--- src/rtl/pong_score_ctrl.sv ---
// Pong game/score controller: serve/rally sequencing, BCD scores,
// win detection and blinking score-display disable.
module pong_score_ctrl #(
    parameter logic [7:0]  WIN_SCORE  = 8'h11,
    parameter int unsigned POINT_HOLD = 25000000,
    parameter int unsigned BLINK_DIV  = 12500000
) (
    input  logic       clk,
    input  logic       rst_n,
    input  logic       start,
    input  logic       miss0,
    input  logic       miss1,
    input  logic       clr_score,
    output logic [7:0] score0,
    output logic [7:0] score1,
    output logic       serve_side,
    output logic       in_play,
    output logic       point_pulse,
    output logic       game_over,
    output logic       winner,
    output logic       dis
);

    typedef enum logic [2:0] {
        IDLE,
        SERVE,
        RALLY,
        HOLD,
        OVER
    } state_t;

    state_t      state_q;
    logic [7:0]  score0_q;
    logic [7:0]  score1_q;
    logic        side_q;
    logic        winner_q;
    logic        dis_q;
    logic        pulse_q;
    logic [31:0] hold_q;
    logic [31:0] blink_q;
    logic [7:0]  inc0_d;
    logic [7:0]  inc1_d;

    function automatic logic [7:0] bcd_inc(input logic [7:0] v);
        logic [7:0] r;
        if (v[3:0] == 4'd9) begin
            r = (v[7:4] == 4'd9) ? 8'h00 : {v[7:4] + 4'd1, 4'd0};
        end else begin
            r = {v[7:4], v[3:0] + 4'd1};
        end
        return r;
    endfunction

    assign inc0_d = bcd_inc(score0_q);
    assign inc1_d = bcd_inc(score1_q);

    always_ff @(posedge clk or negedge rst_n) begin
        if (!rst_n) begin
            state_q  <= IDLE;
            score0_q <= 8'h00;
            score1_q <= 8'h00;
            side_q   <= 1'b0;
            winner_q <= 1'b0;
            dis_q    <= 1'b0;
            pulse_q  <= 1'b0;
            hold_q   <= 32'd0;
            blink_q  <= 32'd0;
        end else begin
            pulse_q <= 1'b0;
            if (clr_score) begin
                state_q  <= IDLE;
                score0_q <= 8'h00;
                score1_q <= 8'h00;
                side_q   <= 1'b0;
                winner_q <= 1'b0;
                dis_q    <= 1'b0;
                hold_q   <= 32'd0;
                blink_q  <= 32'd0;
            end else begin
                unique case (state_q)
                    IDLE: if (start) state_q <= SERVE;
                    SERVE: if (start) state_q <= RALLY;
                    RALLY: begin
                        // A double miss is a let: replay the serve unchanged
                        if (miss0 && miss1) begin
                            state_q <= SERVE;
                        end else if (miss0) begin
                            score1_q <= inc1_d;
                            pulse_q  <= 1'b1;
                            side_q   <= 1'b0;
                            if (inc1_d == WIN_SCORE) begin
                                state_q  <= OVER;
                                winner_q <= 1'b1;
                                dis_q    <= 1'b0;
                                blink_q  <= 32'd0;
                            end else begin
                                state_q <= HOLD;
                                hold_q  <= 32'd0;
                            end
                        end else if (miss1) begin
                            score0_q <= inc0_d;
                            pulse_q  <= 1'b1;
                            side_q   <= 1'b1;
                            if (inc0_d == WIN_SCORE) begin
                                state_q  <= OVER;
                                winner_q <= 1'b0;
                                dis_q    <= 1'b0;
                                blink_q  <= 32'd0;
                            end else begin
                                state_q <= HOLD;
                                hold_q  <= 32'd0;
                            end
                        end
                    end
                    HOLD: begin
                        if (hold_q == 32'(POINT_HOLD - 1)) begin
                            state_q <= SERVE;
                        end else begin
                            hold_q <= hold_q + 32'd1;
                        end
                    end
                    OVER: begin
                        if (start) begin
                            state_q  <= SERVE;
                            score0_q <= 8'h00;
                            score1_q <= 8'h00;
                            side_q   <= 1'b0;
                            winner_q <= 1'b0;
                            dis_q    <= 1'b0;
                            blink_q  <= 32'd0;
                        end else if (blink_q == 32'(BLINK_DIV - 1)) begin
                            blink_q <= 32'd0;
                            dis_q   <= ~dis_q;
                        end else begin
                            blink_q <= blink_q + 32'd1;
                        end
                    end
                    default: state_q <= IDLE;
                endcase
            end
        end
    end

    assign score0      = score0_q;
    assign score1      = score1_q;
    assign serve_side  = side_q;
    assign in_play     = (state_q == RALLY);
    assign point_pulse = pulse_q;
    assign game_over   = (state_q == OVER);
    assign winner      = winner_q;
    assign dis         = dis_q;

endmodule

--- config.mk ---
export PLATFORM = asap7
export DESIGN_NAME = pong_score_ctrl
export DESIGN_NICKNAME = d
export VERILOG_FILES = /design/src/rtl/pong_score_ctrl.sv
export SDC_FILE = /design/constraint.sdc
export NUM_CORES = 1
export LEC_CHECK = 0
export BUFFER_PORTS_ARGS = -buffer_cell BUFx2_ASAP7_75t_R
export CELL_PAD_IN_SITES_DETAIL_PLACEMENT = 1
export CELL_PAD_IN_SITES_GLOBAL_PLACEMENT = 2
export CORE_MARGIN = 0.5
export CORE_UTILIZATION = 46
export CORNER = BC
export CTS_CLUSTER_DIAMETER = 10
export CTS_CLUSTER_SIZE = 30
export DETAILED_ROUTE_END_ITERATION = 8
export PLACE_DENSITY_LB_ADDON = 0.1
export SLEW_MARGIN = 20
export SYNTH_ARGS = -nofsm -noshare
export SYNTH_HDL_FRONTEND = slang
export SYNTH_SLANG_ARGS = --single-unit
--- constraint.sdc ---
# times in ps, capacitances in fF
create_clock -name clk -period 750 [get_ports clk]
set_clock_uncertainty 20 [all_clocks]
set_input_delay 150 -clock clk [delete_from_list [all_inputs] [get_ports clk]]
set_output_delay 150 -clock clk [all_outputs]
set_load 1 [all_outputs]
==> results.py, run 1 <==
metrics = {
    "outcome": {
        "status": "finished, final reports clean",
    },
    "worst_setup_path": {
        "crit_buf_inv": 2,
        "path_max_fanout": 24,
        "path_class": "in -> reg",
        "cp.arrival_ps": 441,
        "crit_slowest_cell": "OR3x1",
        "worstSetupStartpointType": "input port",
        "required_ps": 775,
        "r2r_slack_ps": 335,
        "crit_chain": "BUFx2 > INVx1 > NAND2x1 > AOI211x1 > OR3x1 > OA211x2 > AO21x1",
        "slowest_delay_ps": 82,
        "cp_top_family": "compound AO/OA/AOI/OAI gates",
        "cp-end-kind": "flop",
    },
    "cts": {
        "clk_latency_ps": 49,
        "numCtsBuffers": 9,
        "postCtsSetupBuffers": 0,
        "ctsRootBufferMaster": "BUFx4",
        "cts-htree-levels": 3,
        "clkTransAtPathRegs_ps": 20,
        "cts_tree": "built",
        "holdBufCountCts": 0,
        "cts_resized": 0,
        "cts_max_path_buffers": 2,
        "cts.sink_count": 87,
    },
    "route": {
        "drt_first_iter_violations": 123,
        "ant_nets": 0,
        "drc": 0,
        "vias": 5630,
        "m4_length_um": 94,
        "routed_wirelength_um": 1600,
        "wl_per_cell_um": 2.11,
        "m3_length_um": 813,
        "wl_m2_um": 661,
        "routed_via_density": 7.46,
        "first_pass_iters": 3,
    },
    "final_layout": {
        "n_antenna_cell": 0,
        "fillers": 1132,
        "area_growth_syn_to_layout_pct": 11.4,
        "multi_input_area_sq_um": 39.6,
        "seq_area_sq_um": 33.0,
        "postLayoutCoreUtil_pct": 52.6,
        "drive_above_1_share_pct": 23.1,
        "nNetsFinal": 662,
    },
    "timing": {
        "fin_crit_ps": 416,
        "max_freq_mhz": 2400,
        "setup_viol": 0,
        "fin_tns_setup_ps": 0,
        "worstMarginPinSlew_ps": 210,
        "rsz0062_at_grt": "false",
        "hold_viol": 0,
        "max_slew_margin_pct": 34.2,
        "fin_crit_sh_pct": 55.5,
        "maxSlewViolCount": 0,
    },
    "synthesis": {
        "yosysUniqueCellTypes": 41,
        "yosysTopAreaCell": "DFFASRHQNx1",
        "yosysTopAreaCellShare_pct": 42.7,
        "yosysMostFrequentCell": "DFFASRHQNx1",
        "synth_area_sq_um": 77.3,
        "synth_area_leaders": "DFFASRHQNx1 43%, AO21x1 5.0%, OAI21x1 4.5%",
        "synthArstFlopShare_pct": 100,
        "ys_warn_count": 1,
        "synth_ff_type": "DFFASRHQNx1",
        "synth-seq-cells": 87,
        "synth_common_cells": "87 x DFFASRHQNx1, 59 x INVx1, 44 x AO21x1",
        "syn_inst": 557,
        "syn_area_per_cell_sq_um": 0.139,
        "ys_seq_area_share_pct": 42.7,
    },
    "flow_run": {
        "cap_violations": 0,
    },
    "placement": {
        "gp_congestion": 0.556,
        "io_buffers": 27,
        "hpwl_um": 1120,
    },
    "global_route": {
        "grt_remaining_overflow": 0,
        "grt_max_degree": 45,
        "grt_first_pass_wirelength_um": 2580,
        "grt_pass1_vias": 5337,
        "track_usage_pct": 10.3,
    },
    "die": {
        "dieArea_sq_um": 195,
        "fp.dieH_um": 14.0,
        "pin_count": 28,
        "rows": 47,
        "initial_core_util_pct": 47.2,
        "core-area_sq_um": 164,
        "die-width_um": 14.0,
    },
    "hold_path": {
        "worstHoldPathType": "reg -> reg",
    },
    "power_and_ir_drop": {
        "cellPowerDensity_nw_per_um2": 4790,
        "ir_worst_vdd_mv": 1.26,
        "leakagePower_nw": 40.7,
    },
}
-- power by group --
| group | leakage (nW) | switching (W) | total, W | internal (W) |
|---|---|---|---|---|
| clock | 1.95 | 0.0000592 | 0.000137 | 0.0000780 |
| sequential | 8.76 | 0.0000229 | 0.000145 | 0.000122 |
| combinational | 30.0 | 0.0000762 | 0.000130 | 0.0000538 |
| total | 40.7 | 0.000158 | 0.000413 | 0.000254 |
-- sequential cells by signal (all words and copies together) (netlist names) --
register,count
state_q,3
winner,1
point_pulse,1
serve_side,1
score0,8
hold_q,32
blink_q,32
score1,8
dis,1
-- layer usage --
metal | GRT usage (%) | part of all wire (%)
M2 | 24.5 | 41
M3 | 20.8 | 51
M4 | 2.70 | 5.9
M5 | 2.49 | 1.6
M6 | 0 | 0
M7 | 0 | 0
-- placed cells by master, fill, tap and decap left out, drive strengths merged, types with 26 or more instances in the layout --
cell type,Yosys,routed
OR4,26,26
AND3,36,36
DFFASRHQN,87,87
BUF,26,44
OAI21,30,30
OA21,32,32
OR3,32,32
TIEHI,1,87
NOR2,27,27
AO21,44,44
INV,60,60
-- cell families after synthesis --
family | count (synthesis) | synth area share (%)
AOI/OAI and AO/OA | 165 | 23.7
other | 1 | 0.0566
DFF | 87 | 42.7
and+or+nand+nor | 207 | 25.2
xor gates and xnor gates | 11 | 2.32
buffers and inverters | 86 | 6.06
-- worst paths after layout --
| kind | startpoint | to | depth (start not counted) |
|---|---|---|---|
| worst max-delay path | clr_score | blink_q[15] | 7 |
| worst max register to register | score1[2] | blink_q[15] | 8 |
| worst min-delay path | winner | winner | 1 |
| min in group asynchronous | rst_n | score0[2] | 1 |
| worst min register to register | winner | winner | 1 |
| max in group asynchronous | rst_n | blink_q[30] | 2 |
-- worst register-to-register path: stages, from the launching register on --
cell	delay, ps
DFFASRHQNx1	58
INVx1	22
OR5x1	42
NOR2x1	19
AO32x1	28
AOI211x1	67
OR3x1	86
OA211x2	53
AO21x1	16
-- through the flow --
stage / setup slack (ps) / hold slack (ps) / area [sq um] / power [W] / std cells
6_report: 334 / 20.3 / 86.1 / 0.000413 / 755
3_5_place_dp: 283 / 20.4 / 83.8 / 0.000278 / 739
3_3_place_gp: 287 / 19.5 / 83.8 / 0.000277 / 739
2_1_floorplan: 361 / 18.1 / 81.0 / 0.000254 / 643
5_1_grt: 318 / 22.4 / 86.1 / 0.000428 / 755
4_1_cts: 333 / 20.6 / 86.1 / 0.000415 / 755
-- area by class of cell --
type	count	share of cell area, %
Tie cell	87	4.42
Tap cell	94	3.18
Sequential cell	87	38.3
Multi-Input combinational cell	383	46.0
Timing Repair Buffer	28	2.39
Inverter	60	3.07
Clock buffer	16	2.64
Note: power is estimated with default switching activity, not from simulation.
==> run 2, diff against run 1 <==
--- a/config.mk
+++ b/config.mk
@@ -9,7 +9,7 @@
 export CELL_PAD_IN_SITES_DETAIL_PLACEMENT = 1
 export CELL_PAD_IN_SITES_GLOBAL_PLACEMENT = 2
 export CORE_MARGIN = 0.5
-export CORE_UTILIZATION = 46
+export CORE_UTILIZATION = 38
 export CORNER = BC
 export CTS_CLUSTER_DIAMETER = 10
 export CTS_CLUSTER_SIZE = 30
==> constraint.sdc (replaced) <==
# times in ps, capacitances in fF
create_clock -name clk -period 380 [get_ports clk]
set_clock_uncertainty 20 [all_clocks]
set_input_delay 76 -clock clk [delete_from_list [all_inputs] [get_ports clk]]
set_output_delay 76 -clock clk [all_outputs]
set_load 1 [all_outputs]
==> run 2 against run 1 <==
  * Core utilization fell by 9.0 points
  * Flip-flop and latch count did not move
  * Hold slack got worse by 16 ps
  * Critical path type is now reg -> reg
  * Clock-buffer cell count fell by 1
  * Non-clock buffer count rose by 8
  * Die area rose by 19%
  * Total power rose by 93%
  * Wire length rose by 2.1%
  * Largest power group unchanged
  * Combinational power rose by 100%
  * Sequential share of layout area fell by 0.35 points
  * Largest cell class unchanged
  * Via count rose by 1.2%
==> results.py, run 2 (synthesis results as in run 1) <==
metrics = {
    "outcome": {
        "status": "finished, final reports clean",
    },
    "die": {
        "core-area_sq_um": 199,
        "dieArea_sq_um": 233,
        "fp.dieH_um": 15.3,
        "initial_core_util_pct": 38.8,
        "pin_count": 28,
        "die-width_um": 15.3,
        "rows": 52,
    },
    "placement": {
        "gp_congestion": 0.523,
        "hpwl_um": 1150,
        "io_buffers": 27,
        "placed_cell_area_sq_um": 84.8,
    },
    "route": {
        "drt_first_iter_violations": 93,
        "drc": 0,
        "first_pass_iters": 4,
        "wl_per_cell_um": 2.11,
        "routed_via_density": 7.37,
        "routed_wirelength_um": 1630,
        "ant_nets": 0,
        "vias": 5697,
    },
    "global_route": {
        "busiest_layer": "M2",
        "gr-usage-m3_pct": 17.7,
        "use_m2_pct": 21.5,
        "track_usage_pct": 8.78,
        "grt_use_m4_pct": 1.46,
        "grt_remaining_overflow": 0,
        "grt_first_pass_wirelength_um": 2630,
        "grt_max_degree": 55,
        "grt_pass1_vias": 5363,
    },
    "flow_run": {
        "cap_violations": 0,
    },
    "power_and_ir_drop": {
        "p_switching_w": 0.000317,
        "p_comb_share_pct": 32.9,
        "leakagePower_nw": 41.1,
        "power_w": 0.000797,
        "cellPowerDensity_nw_per_um2": 9180,
        "ir_worst_vdd_mv": 2.38,
        "power.share.switching_pct": 39.7,
        "internal_power_w": 0.000480,
        "pwr-share-clk_pct": 31.1,
        "power_frac_seq_pct": 36.0,
    },
    "cts": {
        "cts-htree-levels": 3,
        "holdBufCountCts": 0,
        "cts_resized": 0,
        "ctsRootBufferMaster": "BUFx4",
        "cts_tree": "built",
        "clkTransAtPathRegs_ps": 19,
        "cts.sink_count": 87,
        "cts_max_path_buffers": 2,
        "postCtsSetupBuffers": 0,
        "clk_latency_ps": 49,
        "numCtsBuffers": 9,
    },
    "final_layout": {
        "seq_area_sq_um": 33.0,
        "reg_top3": "blink_q: 32 flops, hold_q: 32 flops",
        "area_growth_syn_to_layout_pct": 12.4,
        "fillers": 1299,
        "n_antenna_cell": 0,
        "nNetsFinal": 670,
        "stdcell_area_sq_um": 86.9,
        "drive_above_1_share_pct": 24.1,
        "multi_input_area_sq_um": 39.6,
        "final_cell_mix": "87 x DFFASRHQNx1, 87 x TIEHIx1, 59 x INVx1",
    },
    "timing": {
        "fin_tns_setup_ps": 0,
        "fin_crit_ps": 350,
        "max_slew_margin_pct": 71.1,
        "maxSlewViolCount": 0,
        "rsz0062_at_grt": "false",
        "worstMarginPinSlew_ps": 92.4,
        "fin_crit_sh_pct": 92.1,
        "setup_viol": 0,
        "max_freq_mhz": 2860,
        "hold_viol": 0,
    },
    "worst_setup_path": {
        "path_max_fanout": 16,
        "cp.arrival_ps": 374,
        "cp-end-kind": "flop",
        "cp-startpoint": "score1[2]",
        "r2r-start": "score1[2]",
        "path_class": "reg -> reg",
        "worstSetupStartpointType": "flop",
        "required_ps": 404,
    },
    "hold_path": {
        "worstHoldPathType": "in -> async",
    },
}
[run 2: layer usage]
layer / part of all wire [%] / routed length [um] / up-vias
M1: - / - / 2124
M2: 44 / 712 / 3367
M3: 50 / 816 / 185
M4: 4.5 / 74 / 21
M5: 1.5 / 25 / 0
M6: 0 / 0 / 0
M7: 0 / 0 / -
[run 2: final cells by class]
type	instances	share of cell area (%)
multi-input combinational	383	45.6
sequential	87	38.0
tie	87	4.38
tap	104	3.49
timing repair buffer	36	3.24
inverter	60	3.04
clock buffer	15	2.23
clock inverter	1	0.0839
[run 2: worst paths after layout]
kind	slack (ps)	depth (start not counted)	to
max	30	8	blink_q[22]
min	4	1	blink_q[14]
max reg2reg	30	8	blink_q[22]
min reg2reg	20	1	winner
max in group asynchronous	278	2	hold_q[13]
min in group clk	20	1	winner
[run 2: critical path, cell delays in order (launching register included)]
cell	delay [ps]
DFFASRHQNx1	57
INVx1	22
OR5x1	43
NOR2x1	19
AO32x1	28
AOI211x1	37
OR3x1	48
BUFx3	31
OA211x2	33
[run 2: power by group through the flow]
stage                     Clock, W  Combinational (W)  Sequential [W]
after detailed placement         0           0.000262        0.000293
after global placement           0           0.000259        0.000292
after global routing      0.000262           0.000276        0.000289
final                     0.000248           0.000263        0.000287
after CTS                 0.000253           0.000264        0.000286
after floorplan                  0           0.000219        0.000282
[run 2: per-stage QoR]
| stage | hold slack [ps] | utilization, % | setup WS (ps) | instances |
|---|---|---|---|---|
| after CTS | 2.46 | 43.6 | 35.4 | 773 |
| final | 4.47 | 43.6 | 30.2 | 773 |
| after detailed placement | 20.2 | 42.5 | 37.7 | 757 |
| after global placement | 19.6 | 42.5 | 44.3 | 757 |
| after global routing | 1.98 | 43.6 | 18.6 | 773 |
| after floorplan | 18.1 | - | 59.0 | 643 |
